==> src/rtl/seven_seg_pkg.sv <==
// Shared constants, types and helpers for the seven-segment display blocks.
package seven_seg_pkg;

    localparam int unsigned NUM_DIGITS = 4;
    localparam int unsigned IDX_W      = 2;
    localparam int unsigned NIBBLE_W   = 4;
    localparam int unsigned SEG_W      = 7;
    localparam int unsigned VALUE_W    = NUM_DIGITS * NIBBLE_W;

    typedef logic [IDX_W-1:0] digit_idx_t;

    // Value and decimal points travel together through pending/display.
    typedef struct packed {
        logic [VALUE_W-1:0]    value;
        logic [NUM_DIGITS-1:0] dp;
    } disp_word_t;

    // Segment patterns, bit order {g,f,e,d,c,b,a}.
    localparam logic [SEG_W-1:0] SEG_0     = 7'h3F;
    localparam logic [SEG_W-1:0] SEG_1     = 7'h06;
    localparam logic [SEG_W-1:0] SEG_2     = 7'h5B;
    localparam logic [SEG_W-1:0] SEG_3     = 7'h4F;
    localparam logic [SEG_W-1:0] SEG_4     = 7'h66;
    localparam logic [SEG_W-1:0] SEG_5     = 7'h6D;
    localparam logic [SEG_W-1:0] SEG_6     = 7'h7D;
    localparam logic [SEG_W-1:0] SEG_7     = 7'h07;
    localparam logic [SEG_W-1:0] SEG_8     = 7'h7F;
    localparam logic [SEG_W-1:0] SEG_9     = 7'h6F;
    localparam logic [SEG_W-1:0] SEG_A     = 7'h77;
    localparam logic [SEG_W-1:0] SEG_B     = 7'h7C;
    localparam logic [SEG_W-1:0] SEG_C     = 7'h39;
    localparam logic [SEG_W-1:0] SEG_D     = 7'h5E;
    localparam logic [SEG_W-1:0] SEG_E     = 7'h79;
    localparam logic [SEG_W-1:0] SEG_F     = 7'h71;
    localparam logic [SEG_W-1:0] SEG_BLANK = 7'h00;

    function automatic logic [NUM_DIGITS-1:0] digit_onehot(input digit_idx_t idx);
        digit_onehot = NUM_DIGITS'(1) << idx;
    endfunction

endpackage

==> src/rtl/seven_seg_scanner_hex_to_seg.sv <==
// Combinational hex nibble to seven-segment pattern decoder; reusable by other display tops.
module hex_to_seg
    import seven_seg_pkg::*;
(
    input  logic [NIBBLE_W-1:0] nibble,
    output logic [SEG_W-1:0]    seg_c
);

    always_comb begin
        seg_c = SEG_BLANK;
        case (nibble)
            4'h0: seg_c = SEG_0;
            4'h1: seg_c = SEG_1;
            4'h2: seg_c = SEG_2;
            4'h3: seg_c = SEG_3;
            4'h4: seg_c = SEG_4;
            4'h5: seg_c = SEG_5;
            4'h6: seg_c = SEG_6;
            4'h7: seg_c = SEG_7;
            4'h8: seg_c = SEG_8;
            4'h9: seg_c = SEG_9;
            4'hA: seg_c = SEG_A;
            4'hB: seg_c = SEG_B;
            4'hC: seg_c = SEG_C;
            4'hD: seg_c = SEG_D;
            4'hE: seg_c = SEG_E;
            4'hF: seg_c = SEG_F;
            default: seg_c = SEG_BLANK;
        endcase
    end

endmodule

==> src/rtl/seven_seg_scanner.sv <==
// Four-digit multiplexed seven-segment scanner with frame-aligned double buffering.
// Optional build macro LEADING_ZERO_BLANK_EN blanks digits above the most-significant nonzero nibble.
module seven_seg_scanner
    import seven_seg_pkg::*;
#(
    parameter int unsigned         REFRESH_DIV = 50000,
    parameter logic [NUM_DIGITS-1:0] DP_MASK_RST = 4'b0000
) (
    input  logic                  in_clk,
    input  logic                  rst,
    input  logic [VALUE_W-1:0]    value,
    input  logic [NUM_DIGITS-1:0] dp,
    input  logic                  load,
    output logic [SEG_W:0]        Seven_Seg,
    output logic [NUM_DIGITS-1:0] digit,
    output logic                  frame
);

    localparam int unsigned   CNT_W   = $clog2(REFRESH_DIV);
    localparam logic [CNT_W-1:0] CNT_MAX = CNT_W'(REFRESH_DIV - 1);
    localparam digit_idx_t    IDX_LAST = IDX_W'(NUM_DIGITS - 1);
    localparam disp_word_t    WORD_RST = '{value: '0, dp: DP_MASK_RST};

    logic [CNT_W-1:0]      tick_cnt_q, tick_cnt_d;
    digit_idx_t            idx_q, idx_d;
    disp_word_t            pend_q, pend_d;
    disp_word_t            disp_q, disp_d;
    logic [SEG_W:0]        seg_q, seg_d;
    logic [NUM_DIGITS-1:0] digit_q, digit_d;
    logic                  frame_q, frame_d;

    logic                  tick_c;
    logic                  boundary_c;
    disp_word_t            in_word_c;
    logic [NIBBLE_W-1:0]   nibble_c;
    logic [SEG_W-1:0]      pattern_c;
    logic                  blank_c;

    // Prescaler, digit index and frame-aligned buffer transfer.
    always_comb begin
        tick_c     = (tick_cnt_q == CNT_MAX);
        boundary_c = tick_c && (idx_q == IDX_LAST);
        in_word_c  = '{value: value, dp: dp};

        tick_cnt_d = tick_c ? '0 : tick_cnt_q + CNT_W'(1);
        idx_d      = tick_c ? idx_q + IDX_W'(1) : idx_q;
        pend_d     = load ? in_word_c : pend_q;
        disp_d     = disp_q;
        if (boundary_c) begin
            // A load landing on the boundary cycle bypasses pending.
            disp_d = load ? in_word_c : pend_q;
        end
        frame_d    = boundary_c;
    end

    assign nibble_c = disp_q.value[{idx_q, 2'b00} +: NIBBLE_W];

    hex_to_seg u_hex_to_seg (
        .nibble (nibble_c),
        .seg_c  (pattern_c)
    );

`ifdef LEADING_ZERO_BLANK_EN
    // Blank when every nibble at or above this digit is zero; digit 0 always shows.
    always_comb begin
        blank_c = 1'b0;
        case (idx_q)
            2'd1:    blank_c = (disp_q.value[15:4]  == 12'h000);
            2'd2:    blank_c = (disp_q.value[15:8]  == 8'h00);
            2'd3:    blank_c = (disp_q.value[15:12] == 4'h0);
            default: blank_c = 1'b0;
        endcase
    end
`else
    assign blank_c = 1'b0;
`endif

    // Output stage: one cycle behind idx/display.
    always_comb begin
        digit_d = digit_onehot(idx_q);
        seg_d   = {disp_q.dp[idx_q], blank_c ? SEG_BLANK : pattern_c};
    end

    always_ff @(posedge in_clk) begin
        if (rst) begin
            tick_cnt_q <= '0;
            idx_q      <= '0;
            pend_q     <= WORD_RST;
            disp_q     <= WORD_RST;
            seg_q      <= '0;
            digit_q    <= '0;
            frame_q    <= 1'b0;
        end else begin
            tick_cnt_q <= tick_cnt_d;
            idx_q      <= idx_d;
            pend_q     <= pend_d;
            disp_q     <= disp_d;
            seg_q      <= seg_d;
            digit_q    <= digit_d;
            frame_q    <= frame_d;
        end
    end

    assign Seven_Seg = seg_q;
    assign digit     = digit_q;
    assign frame     = frame_q;

endmodule

==> config.mk <==
export PLATFORM = asap7
export DESIGN_NAME = seven_seg_scanner
export DESIGN_NICKNAME = d
export VERILOG_FILES = /design/src/rtl/seven_seg_pkg.sv /design/src/rtl/seven_seg_scanner_hex_to_seg.sv /design/src/rtl/seven_seg_scanner.sv
export SDC_FILE = /design/constraint.sdc
export NUM_CORES = 1
export LEC_CHECK = 0
export BUFFER_PORTS_ARGS = -buffer_cell BUFx2_ASAP7_75t_R
export CORE_UTILIZATION = 35
export CORNER = TC
export DETAILED_ROUTE_END_ITERATION = 7
export PLACE_DENSITY = 0.64
export SETUP_SLACK_MARGIN = 2.0
export SYNTH_ARGS = -nofsm -noshare
export SYNTH_HDL_FRONTEND = slang
export SYNTH_SLANG_ARGS = --single-unit
==> constraint.sdc <==
# times in ps, capacitances in fF
create_clock -name in_clk -period 310 [get_ports in_clk]
set_clock_uncertainty 10 [all_clocks]
set_input_delay 15.5 -clock in_clk [delete_from_list [all_inputs] [get_ports in_clk]]
set_output_delay 15.5 -clock in_clk [all_outputs]
set_load 10 [all_outputs]
### After elaboration in Yosys (flattened, before gate mapping)

Memories as Yosys holds them, arrays and structs flattened. A register that Yosys moved wholly into a read port is not among the register bits.
Cells that the tools add are included.

| cells by class | value |
|---|---|
| add/sub/neg operators | 2 |
| shift operators | 2 |
| reduce and logical (&&, ||, !) cells | 2 |
| $mul | 0 |
| order comparisons | 1 |
| div/mod/pow operators | 0 |
| equality and inequality tests | 2 |
| bitwise gates (word level) | 0 |
| muxes and demuxes | 3 |

Operator list:

| operator | number |
|---|---|
| 2-to-1 mux 20 bit | 1 |
| adder 16 x 1 -> 16 bit, second input constant | 1 |
| == test 16 bit, second input constant | 1 |
| variable part select 16 x 5 -> 4 bit | 1 |
| left shift 1 x 2 -> 4 bit, first input constant | 1 |
| less-than comparator 2 x 3 -> 1 bit, second input constant | 1 |
| adder 2 x 1 -> 2 bit, second input constant | 1 |
| binary-select mux 1 bit (select 2 bit) | 1 |
| == test 2 bit, second input constant | 1 |
| OR reduction 2 bit | 1 |
| logical AND 1 bit | 1 |
| 2-to-1 mux 1 bit | 1 |

| storage, ports and cells | value |
|---|---|
| memories | 1 |
| memory bits (read-only) | 112 |
| input port bits | 23 |
| output and inout port bits | 13 |
| latch bits | 0 |
| memory bits (writable) | 0 |
| word-level logic and storage cells | 22 |
| register bits after elaboration | 71 |

Memory list:

| name | depth | width | rd ports | clocked after Yosys merged registers in | write ports | RTL line | RTL |
|---|---|---|---|---|---|---|---|
| (name not given) | 16 | 7 | 1 | 1 | 0 | seven_seg_scanner_hex_to_seg.sv:11 | `case (nibble)` |

### Logic depth before layout (Yosys ltp)

Gate-level depths: netlist (run 1).

| logic depth | value |
|---|---|
| depth in word-level cells | 2 |
| depth in mapped cells | 8 |
| depth with buffers taken out | 5 |

### Modules after synthesis

A second synthesis (run 1) with hierarchy kept.

| second synthesis, totals | value |
|---|---|
| cell total of the unflattened synthesis | 390 |
| area total of the unflattened synthesis | 49.864 µm² |

By module, submodules not included:

| module | seq. area each (µm²) | instances | cells an instance | area each (µm²) |
|---|---|---|---|---|
| seven_seg_scanner | 20.704 | 1 | 359 | 46.554 |
| hex_to_seg | 0.000 | 1 | 31 | 3.310 |

### Worst setup path after synthesis (run 1)

OpenSTA, ideal clock, no wires.

| path | value |
|---|---|
| path kind | reg-to-reg |
| start | reg tick_cnt_q[0] |
| end | reg disp_q[8] (netlist bit) |
| data arrival time | 310.0 ps |
| path slack | -27.5 ps |
| cell stages (with the launch flop) | 9 |
| path buffers | 3 |
| clock period less this slack | 337.5 ps |
| path through | DFFHQNx1 > OR4x1 > BUFx3 > OR4x1 > OR5x1 > BUFx6f > BUFx3 > NAND2x1 > OA21x2 |

| between the ends | value |
|---|---|
| longest elaborated chain between the ends | 2 |

Ends and longest elaborated chain:

| what | RTL line | RTL |
|---|---|---|
| start: declaration | seven_seg_scanner.sv:24 | `logic [CNT_W-1:0] tick_cnt_q, tick_cnt_d;` |
| start signal: assignment | seven_seg_scanner.sv:94 | `tick_cnt_q <= tick_cnt_d;` |
| == test 16 bit | seven_seg_scanner.sv:41 | `tick_c = (tick_cnt_q == CNT_MAX);` |
| logical AND 1 bit | seven_seg_scanner.sv:42 | `boundary_c = tick_c && (idx_q == IDX_LAST);` |
| end signal: assignment | seven_seg_scanner.sv:97 | `disp_q <= disp_d;` |
| end: declaration | seven_seg_scanner.sv:27 | `disp_word_t disp_q, disp_d;` |

Every way passes these cells.
A chain may end at the register's enable or synchronous reset.

### Final worst setup path (run 1)

| path | value |
|---|---|
| start | reg tick_cnt_q[2] |
| end | reg disp_q[14] (netlist bit) |

The elaborated chain is that of the path after synthesis.

==> flow_summary_export.csv, run 1 <==
group,metric,value,unit
outcome,status,"complete, no violations",
clock_tree,clk_path_buf_depth,2,
worst_setup_path,reg2reg_from,"tick_cnt_q[2]",
grt,grt_pass1_wl,1234,µm
clock_tree,cts_tree,"done",
detailed_routing,dr.pass1.iters,2,
grt,grt_usage,5.293,%
worst_hold_path,hold_path_end,"pend_q[1]",
worst_setup_path,cp_slowest_cell,"OR5x1",
cells_and_area,drive_gt1_share,47.20,%
grt,grt_max_degree,41,
floorplan,initial_core_util,35.80,%
yosys,syn_area,46.70,µm²
yosys,synth-seq-cells,71,
clock_tree,numCtsBuffers,9,
cells_and_area,final_cells,495,
timing,rsz0062_at_grt,"true",
placed_design,routabilityCongestion,0.5079,
power_and_ir_drop,p_leak,0.05079,µW
worst_setup_path,cp.arrival,340,ps
timing,drv_slew,0,
placed_design,pre_cts_slack,6.502,ps
floorplan,core-area,130.4,µm²
worst_setup_path,ff2ff_setup_slack,10,ps
worst_setup_path,crit_path_end_kind,"flop",
floorplan,ios,36,
power_and_ir_drop,powerDensity,8985,mW/mm²
placed_design,dpl_cell_area,49.95,µm²
worst_hold_path,hold_path_depth,4,
timing,max-slew-margin-rel,64.25,%
clock_tree,clk_latency,62,ps
worst_setup_path,path_buf_inv,1,
placed_design,placed_cells,432,
worst_setup_path,worstSetupPathType,"flop to flop",
clock_tree,cts.sinks,71,
worst_setup_path,critPathTopFamily,"simple AND/OR/NAND/NOR gates",
detailed_routing,vias_per_cell,5.879,
power_and_ir_drop,irDropWorstVdd,0.002297,V
timing,finalHoldViolCount,0,
yosys,synth_cell_type_count,28,
floorplan,dieArea,183.6,µm²
clock_tree,clk_pin_slew,20,ps
detailed_routing,detail-route-antenna-nets,0,
yosys,yosysWarningCount,2,
worst_setup_path,max_stage_delay,56,ps
timing,setup_violations,0,
grt,grt.overflow.total,0,
detailed_routing,routed_wl,742,µm
yosys,synth_flop_cell,"DFFHQNx1",
cells_and_area,antenna_cells,0,
timing,post-route-period-util,96.71,%
worst_setup_path,cp_max_fo,13,
floorplan,rows,42,
worst_hold_path,hold_class,"input port to flop",
cells_and_area,nNetsFinal,429,
grt,first_global_vias,2818,
placed_design,post-dp-hpwl,510.1,µm
detailed_routing,drt_iter0_markers,86,
yosys,syn_avg_cell_area,0.1374,µm²
worst_setup_path,start_kind,"flop",
clock_tree,cts.htree.levels,3,
floorplan,die_h,13.55,µm
timing,fin_crit,299.8,ps
run,max_cap_viol_count,0,
yosys,netlist_top_cells_count,"DFFHQNx1 (71), NAND2x1 (53), BUFx2 (34), OA211x2 (31), INVx1 (27)",
placed_design,portBuffers,35,
cells_and_area,fin_area,55.04,µm²
timing,setup_ws,10.21,ps
yosys,synth.most_common_cell,"DFFHQNx1",
detailed_routing,detail_route.wl_per_cell,1.499,µm
yosys,synth_area_leaders,"DFFHQNx1 (44%), NAND2x1 (9.9%), OA211x2 (7.7%), BUFx2 (5.3%), OA21x2 (4.2%)",
worst_setup_path,path_common_cell,"OR4x1",
yosys,ys_seq_area_share,44.33,%
worst_hold_path,min_from,"dp[1]",
floorplan,die_w,13.55,µm
timing,tightest_slew,114.4,ps
yosys,synth_top_area_share,44.33,%
worst_setup_path,required,350,ps
detailed_routing,vias,2910,
worst_setup_path,crit_chain,"OR4x1, OR4x1, OR5x1, BUFx10, NAND2x1, OA21x2",
yosys,synth_top_area_cell,"DFFHQNx1",
detailed_routing,drc,0,
yosys,syn_nets,363,
cells_and_area,fill_cells,641,
timing,max_freq,3336,MHz
cells_and_area,syn2layout_area_growth,17.86,%
yosys,async_flop_share,0,%
clock_tree,root_buffer,"BUFx4",
worst_setup_path,rr_worst_depth,6,
worst_setup_path,worstReg2RegEnd,"disp_q[14]",
yosys,synthCells,340,
state kept, by name (all words and copies together) (netlist names):
name / flops
disp_q: 20
pend_q: 20
tick_cnt_q: 16
Seven_Seg: 8
digit: 4
idx_q: 2
frame: 1
worst register-to-register path: stages, from the launching register on:
cell	delay [ps]
DFFHQNx1	56
OR4x1	44
OR4x1	41
OR5x1	56
BUFx10	37
NAND2x1	22
OA21x2	23
how the worst max path moves through the flow:
stage	end	cells past startpoint	start	slack (ps)
after CTS	disp_q[14]	6	tick_cnt_q[2]	7
after global routing	disp_q[9]	6	tick_cnt_q[2]	1
after floorplan	disp_q[15]	8	tick_cnt_q[0]	-16
after global placement	disp_q[8]	6	tick_cnt_q[0]	10
after detailed placement	disp_q[15]	6	tick_cnt_q[2]	7
final	disp_q[14]	6	tick_cnt_q[2]	10
timing repair:
item,CTS,global route
resized for setup,0,3
hold buffers,44,0
setup buffers,0,2
endpoints found under the setup margin,0,17
endpoints found under the hold margin,43,0
stage by stage:
stage | hold slack (ps) | util [%] | setup TNS (ps) | total power [µW]
2_1_floorplan | 3.606 | - | -204.3 | 324.8
3_3_place_gp | 33.01 | 38.30 | 0 | 329.1
3_5_place_dp | 32.63 | 38.30 | 0 | 329.4
4_1_cts | 6.159 | 41.92 | 0 | 498.5
5_1_grt | 4.118 | 42.20 | 0 | 509.5
6_report | 9.078 | 42.20 | 0 | 494.5
cell families after synthesis:
logic type	count (synthesis)	share of synthesized area (%)
AND/OR/NAND/NOR	117	22.73
AO/OA/AOI/OAI	82	22.54
flip-flops	71	44.33
XOR/XNOR	4	1.374
buffers and inverters	66	9.023
metal layers:
| metal | vias to the layer above | routed length [µm] | GRT usage, % |
|---|---|---|---|
| M1 | 1278 | - | - |
| M2 | 1519 | 329 | 11.88 |
| M3 | 89 | 338 | 9.486 |
| M4 | 24 | 42 | 2.053 |
| M5 | 0 | 32 | 2.770 |
| M6 | 0 | 0 | 0 |
| M7 | - | 0 | 0 |
report_power, final:
part,internal [µW],switching [µW]
combinational,24.9,24.0
clock,79.4,86.7
sequential,276,3.09
total,381,114
final cells by class:
| type | count | area (µm²) | share of cell area [%] |
|---|---|---|---|
| Multi-Input combinational cell | 203 | 21.84 | 39.68 |
| Sequential cell | 71 | 20.70 | 37.62 |
| Timing Repair Buffer | 94 | 7.334 | 13.32 |
| Tap cell | 84 | 2.449 | 4.450 |
| Clock buffer | 16 | 1.516 | 2.755 |
| Inverter | 27 | 1.196 | 2.172 |
cells in the final DEF (no fill, tap or decap), types with 6 or more instances in the layout:
master / n
AOI21x1: 10
BUFx3: 11
AO211x2: 6
DFFHQNx1: 71
OR4x1: 10
BUFx4: 9
INVx1: 26
OR3x1: 9
NAND2x1: 52
BUFx2: 84
OA211x2: 31
AND3x1: 15
AND2x2: 16
OA21x2: 19
Power figures use the tool's default switching activity.
==> inputs of run 2 (changes only) <==
--- a/config.mk
+++ b/config.mk
@@ -5,7 +5,8 @@
 export SDC_FILE = /design/constraint.sdc
 export NUM_CORES = 1
 export LEC_CHECK = 0
-export BUFFER_PORTS_ARGS = -buffer_cell BUFx2_ASAP7_75t_R
+export BUFFER_PORTS_ARGS = -buffer_cell BUFx4_ASAP7_75t_R
+export CORE_MARGIN = 1
 export CORE_UTILIZATION = 35
 export CORNER = TC
 export DETAILED_ROUTE_END_ITERATION = 7
@@ -14,3 +15,4 @@
 export SYNTH_ARGS = -nofsm -noshare
 export SYNTH_HDL_FRONTEND = slang
 export SYNTH_SLANG_ARGS = --single-unit
+export TNS_END_PERCENT = 100
==> run 2 against run 1 <==
Compared with the run above:
- core utilization is 1.8 points higher
- sequential share of layout area is 1.5 points lower
- non-clock buffer count stayed put
- die area stayed put
- sequential power hardly changed
- cell area is 4.3% higher
- total power is 24% higher
- routed wire length is 0.67% higher
- clock power is 70% higher
- critical path depth stayed put
- worst hold slack better by 4.9 ps
- critical path type unchanged
- largest power group is now the clock network
==> flow_summary_export.csv, run 2 (synthesized netlist as in run 1, its figures left out) <==
group,metric,value,unit
detailed_routing,drc,0,
worst_hold_path,hold_class,"input port to flop",
floorplan,initial_core_util,35.80,%
timing,max-slew-margin-rel,63.79,%
grt,grt_max_degree,41,
power_and_ir_drop,pwr-share-seq,45.5,%
cells_and_area,fin_util,44.00,%
outcome,status,"complete, no violations",
floorplan,core-area,130.4,µm²
clock_tree,clk_path_buf_depth,2,
timing,rsz0062_at_grt,"true",
cells_and_area,final_cells,495,
timing,setup_ws,5.760,ps
power_and_ir_drop,switching_share,21.20,%
clock_tree,cts.sinks,71,
clock_tree,cts.htree.levels,3,
cells_and_area,final_common_cell,"DFFHQNx1",
worst_setup_path,required,351,ps
placed_design,post-dp-hpwl,518,µm
worst_setup_path,reg2reg_from,"tick_cnt_q[2]",
detailed_routing,dr.pass1.iters,3,
grt,grt_usage,5.425,%
worst_setup_path,crit_path_end_kind,"flop",
cells_and_area,nNetsFinal,429,
worst_setup_path,worstSetupPathType,"flop to flop",
cells_and_area,antenna_cells,0,
clock_tree,numCtsBuffers,9,
clock_tree,clk_pin_slew,25,ps
cells_and_area,top_regs,"disp_q (20), pend_q (20), tick_cnt_q (16)",
detailed_routing,routed-wl-m4,42,µm
detailed_routing,drt_iter0_markers,122,
worst_hold_path,hold_path_end,"pend_q[4]",
worst_setup_path,ff2ff_setup_slack,6,ps
floorplan,die_w,13.55,µm
power_and_ir_drop,p_int,483.0,µW
cells_and_area,syn2layout_area_growth,22.88,%
floorplan,dieArea,183.6,µm²
cells_and_area,drive_gt1_share,47.20,%
placed_design,portBuffers,35,
worst_hold_path,hold_path_depth,4,
worst_setup_path,cp_max_fo,12,
placed_design,placed_cells,432,
grt,first_global_vias,2943,
detailed_routing,wl_m3,346,µm
grt,grt.overflow.total,0,
timing,holdWs,14.02,ps
timing,final.setup.tns,0,ps
power_and_ir_drop,combPwrFrac,8.5,%
clock_tree,clk_latency,63,ps
timing,fin_crit,304.2,ps
detailed_routing,wl_m2,331,µm
timing,drv_slew,0,
worst_setup_path,worstReg2RegEnd,"disp_q[1]",
worst_setup_path,cp.arrival,346,ps
detailed_routing,detail-route-antenna-nets,0,
power_and_ir_drop,irDropWorstVdd,0.004686,V
placed_design,pre_cts_slack,-1.791,ps
power_and_ir_drop,powerDensity,10680,mW/mm²
grt,grt_pass1_wl,1280,µm
worst_setup_path,start_kind,"flop",
placed_design,routabilityCongestion,0.5112,
detailed_routing,detail_route.wl_per_cell,1.509,µm
timing,finalHoldViolCount,0,
detailed_routing,vias,2938,
power_and_ir_drop,power_frac_clock,46.0,%
clock_tree,root_buffer,"BUFx4",
floorplan,die_h,13.55,µm
floorplan,rows,42,
run,max_cap_viol_count,0,
timing,max_freq,3287,MHz
timing,tightest_slew,115.9,ps
worst_setup_path,rr_worst_depth,6,
worst_hold_path,min_from,"value[0]",
detailed_routing,routed_wl,747,µm
power_and_ir_drop,p_leak,0.05532,µW
cells_and_area,final_cell_mix,"DFFHQNx1 (71), NAND2x1 (52), BUFx4 (44), BUFx2 (44), OA211x2 (31)",
timing,setup_violations,0,
power_and_ir_drop,p_switching,130.0,µW
detailed_routing,vias_per_cell,5.935,
timing,post-route-period-util,98.14,%
clock_tree,cts_tree,"done",
floorplan,ios,36,
-- run 2: worst max path at each step --
stage	slack [ps]	to	depth (start not counted)	from
after floorplan	-16	disp_q[15]	8	tick_cnt_q[0]
after global placement	2	disp_q[9]	6	tick_cnt_q[2]
after detailed placement	-2	disp_q[11]	6	tick_cnt_q[2]
after CTS	0.8	disp_q[12]	6	tick_cnt_q[2]
after global routing	-2	disp_q[1]	6	tick_cnt_q[2]
final	6	disp_q[1]	6	tick_cnt_q[2]
-- run 2: final cells by class --
| type | count | area [µm²] |
|---|---|---|
| Sequential cell | 71 | 20.70 |
| Timing Repair Buffer | 94 | 8.354 |
| Tap cell | 84 | 2.449 |
| Multi-Input combinational cell | 203 | 21.84 |
| Clock buffer | 14 | 2.639 |
| Clock inverter | 2 | 0.2041 |
| Fill cell | 639 | 73.05 |
| Inverter | 27 | 1.196 |
-- run 2: through the flow --
stage / cell area, µm² / total power, µW
after detailed placement: 50.97 / 332.8
after global placement: 50.97 / 332.5
after CTS: 57.08 / 616.2
final: 57.39 / 613.0
after floorplan: 46.93 / 324.8
after global routing: 57.39 / 628.0
-- run 2: repair_timing --
action	4_1_cts	5_1_grt
setup buffers	0	2
resized for setup	1	3
endpoints found under the setup margin	12	16
hold buffers	44	0
hold endpoints to repair	28	0
cloned	0	1
pin swaps	0	1
-- run 2: critical path, stage by stage, from the launching register on --
cell and delay, ps:
DFFHQNx1 60, OR4x1 44, OR4x1 41, OR5x1 57, BUFx5 41, NAND2x1 15
OA21x2 23
-- run 2: metal layers --
layer  global-route usage (%)  part of all wire [%]
M5                      2.447                   3.5
M4                      1.921                   5.6
M7                          0                     0
M6                          0                     0
M2                      12.35                    44
M3                      9.995                    46
-- run 2: power groups by stage --
stage / clock [µW] / combinational (µW) / sequential (µW)
5_1_grt: 294 / 54.6 / 279
3_5_place_dp: 0 / 42.5 / 290
6_report: 282 / 52.1 / 279
4_1_cts: 285 / 51.7 / 279
2_1_floorplan: 0 / 34.1 / 291
3_3_place_gp: 0 / 42.2 / 290
==> inputs of run 3 (changes only) <==
--- a/config.mk
+++ b/config.mk
@@ -11,6 +11,7 @@
 export CORNER = TC
 export DETAILED_ROUTE_END_ITERATION = 7
 export PLACE_DENSITY = 0.64
+export RECOVER_POWER = 100
 export SETUP_SLACK_MARGIN = 2.0
 export SYNTH_ARGS = -nofsm -noshare
 export SYNTH_HDL_FRONTEND = slang
==> run 3 against run 2 <==
Compared with the run above:
- sequential power is essentially flat
- register-to-register slack is essentially flat
- non-clock buffer count is the same
- cell area shrank 0.71%
- worst setup slack is the same
- final cell count is the same
- worst hold slack is the same
- total power shrank 0.17%
- clock power is essentially flat
- combinational power shrank 2%
- clock-buffer cell count is the same
- largest power group unchanged
- highest routed layer unchanged
==> flow_summary_export.csv, run 3 (synthesized netlist as in run 1, its figures left out) <==
group,metric,value,unit
outcome,status,"complete, no violations",
floorplan,die_w,13.55,µm
worst_setup_path,rr_worst_depth,6,
detailed_routing,routed-wl-m4,42,µm
clock_tree,cts_tree,"done",
power_and_ir_drop,irDropWorstVdd,0.004684,V
cells_and_area,drive_gt1_share,46.96,%
clock_tree,cts.sinks,71,
worst_setup_path,max_stage_delay,60,ps
worst_setup_path,start_kind,"flop",
run,max_cap_viol_count,0,
detailed_routing,drt_iter0_markers,122,
worst_setup_path,cp.arrival,346,ps
worst_hold_path,min_from,"value[0]",
placed_design,dpl_cell_area,50.97,µm²
floorplan,initial_core_util,35.80,%
timing,rsz0062_at_grt,"true",
floorplan,dieArea,183.6,µm²
worst_setup_path,crit_chain,"OR4x1, OR4x1, OR5x1, BUFx5, NAND2x1, OA21x2",
grt,grt.overflow.total,0,
worst_setup_path,crit_path_end_kind,"flop",
worst_setup_path,cp_slowest_cell,"DFFHQNx1",
power_and_ir_drop,fin_total_pwr,612.0,µW
clock_tree,cts.htree.levels,3,
cells_and_area,antenna_cells,0,
placed_design,routabilityCongestion,0.5112,
worst_setup_path,worstReg2RegEnd,"disp_q[1]",
timing,max-slew-margin-rel,63.79,%
detailed_routing,drc,0,
timing,finalHoldViolCount,0,
cells_and_area,nNetsFinal,429,
cells_and_area,fin_area,56.98,µm²
timing,setup_ws,5.760,ps
worst_setup_path,ff2ff_setup_slack,6,ps
cells_and_area,final_cell_mix,"DFFHQNx1 (71), BUFx2 (58), NAND2x1 (52), OA211x2 (31), BUFx4 (31)",
detailed_routing,vias,2938,
placed_design,placed_cells,432,
grt,grt_pass1_wl,1280,µm
worst_setup_path,path_buf_inv,1,
placed_design,pre_cts_slack,-1.791,ps
timing,fin_crit,304.2,ps
floorplan,rows,42,
clock_tree,clk_path_buf_depth,2,
detailed_routing,vias_per_cell,5.935,
cells_and_area,fill_cells,645,
detailed_routing,dr.pass1.iters,3,
timing,drv_slew,0,
placed_design,portBuffers,35,
worst_hold_path,hold_class,"input port to flop",
placed_design,post-dp-hpwl,518,µm
cells_and_area,final_cells,495,
worst_setup_path,path_common_cell,"OR4x1",
timing,max_freq,3287,MHz
floorplan,core-area,130.4,µm²
detailed_routing,detail_route.wl_per_cell,1.511,µm
power_and_ir_drop,p_leak,0.05428,µW
detailed_routing,wl_m3,346,µm
clock_tree,root_buffer,"BUFx4",
cells_and_area,final_common_cell,"DFFHQNx1",
floorplan,ios,36,
grt,first_global_vias,2943,
clock_tree,numCtsBuffers,9,
cells_and_area,regArea,20.70,µm²
detailed_routing,top_layer,"M5",
worst_setup_path,critPathTopFamily,"simple AND/OR/NAND/NOR gates",
detailed_routing,wl_m2,332,µm
worst_hold_path,hold_path_end,"pend_q[4]",
worst_setup_path,cp_max_fo,12,
cells_and_area,multi_input_area,21.84,µm²
power_and_ir_drop,powerDensity,10740,mW/mm²
detailed_routing,detail-route-antenna-nets,0,
worst_setup_path,required,351,ps
clock_tree,clk_latency,63,ps
clock_tree,clk_pin_slew,25,ps
timing,setup_violations,0,
grt,grt_max_degree,41,
grt,grt_usage,5.425,%
floorplan,die_h,13.55,µm
cells_and_area,syn2layout_area_growth,22.01,%
worst_setup_path,reg2reg_from,"tick_cnt_q[2]",
detailed_routing,routed_wl,748,µm
cells_and_area,top_regs,"disp_q (20), pend_q (20), tick_cnt_q (16)",
worst_hold_path,hold_path_depth,4,
timing,post-route-period-util,98.14,%
worst_setup_path,worstSetupPathType,"flop to flop",
timing,tightest_slew,115.9,ps
-- run 3: cell count changes in the layout (fill, tap and decap cells not counted) --
cell   delta
INVx1     +1
BUFx2    +14
BUFx4    -13
BUFx3     -1
INVx2     -1
-- run 3: tightest hold or removal path: stages --
cell	delay (ps)
BUFx2	15
BUFx4	24
BUFx2	18
OA211x2	31
-- run 3: worst max-delay path by stage --
stage | start | endpoint | slack [ps] | cells past startpoint
2_1_floorplan | tick_cnt_q[0] | disp_q[15] | -16 | 8
5_1_grt | tick_cnt_q[2] | disp_q[1] | -2 | 6
3_5_place_dp | tick_cnt_q[2] | disp_q[11] | -2 | 6
3_3_place_gp | tick_cnt_q[2] | disp_q[9] | 2 | 6
6_report | tick_cnt_q[2] | disp_q[1] | 6 | 6
4_1_cts | tick_cnt_q[2] | disp_q[12] | 0.8 | 6
-- run 3: layer usage --
| layer | up-vias | track usage [%] |
|---|---|---|
| M7 | - | 0 |
| M6 | 0 | 0 |
| M5 | 0 | 2.447 |
| M4 | 26 | 1.921 |
| M3 | 87 | 9.995 |
| M2 | 1547 | 12.35 |
| M1 | 1278 | - |
-- run 3: through the flow --
stage	TNS, ps	hold WS, ps	util (%)
6_report	0	14.02	43.68
2_1_floorplan	-204.3	3.606	-
5_1_grt	-2.398	9.264	43.68
3_5_place_dp	-4.712	33.13	39.08
3_3_place_gp	0	33.65	39.08
4_1_cts	0	11.58	43.76
-- run 3: area by class of cell --
| class | instances | share of cell area [%] |
|---|---|---|
| multi-input cells | 203 | 38.33 |
| flip-flops and latches | 71 | 36.34 |
| repair buffers | 94 | 13.97 |
| clock buffers | 14 | 4.632 |
| well taps | 84 | 4.299 |
| inverters | 27 | 2.073 |
| clock inverters | 2 | 0.3582 |
-- run 3: power breakdown --
group	internal, µW	leakage [µW]	total, µW	switching, µW
Clock	179	0.00409	282	103
Combinational	27.2	0.0344	51.1	23.8
Sequential	276	0.0158	279	3.24
Total	482	0.0543	612	130
-- run 3: timing repair --
| item | in CTS | in global routing |
|---|---|---|
| hold buffers | 44 | 0 |
| setup endpoints to repair | 12 | 16 |
| endpoints found under the hold margin | 28 | 0 |
| setup buffers | 0 | 2 |
| cloned | 0 | 1 |
| resized for setup | 1 | 3 |
| pin swaps | 0 | 1 |
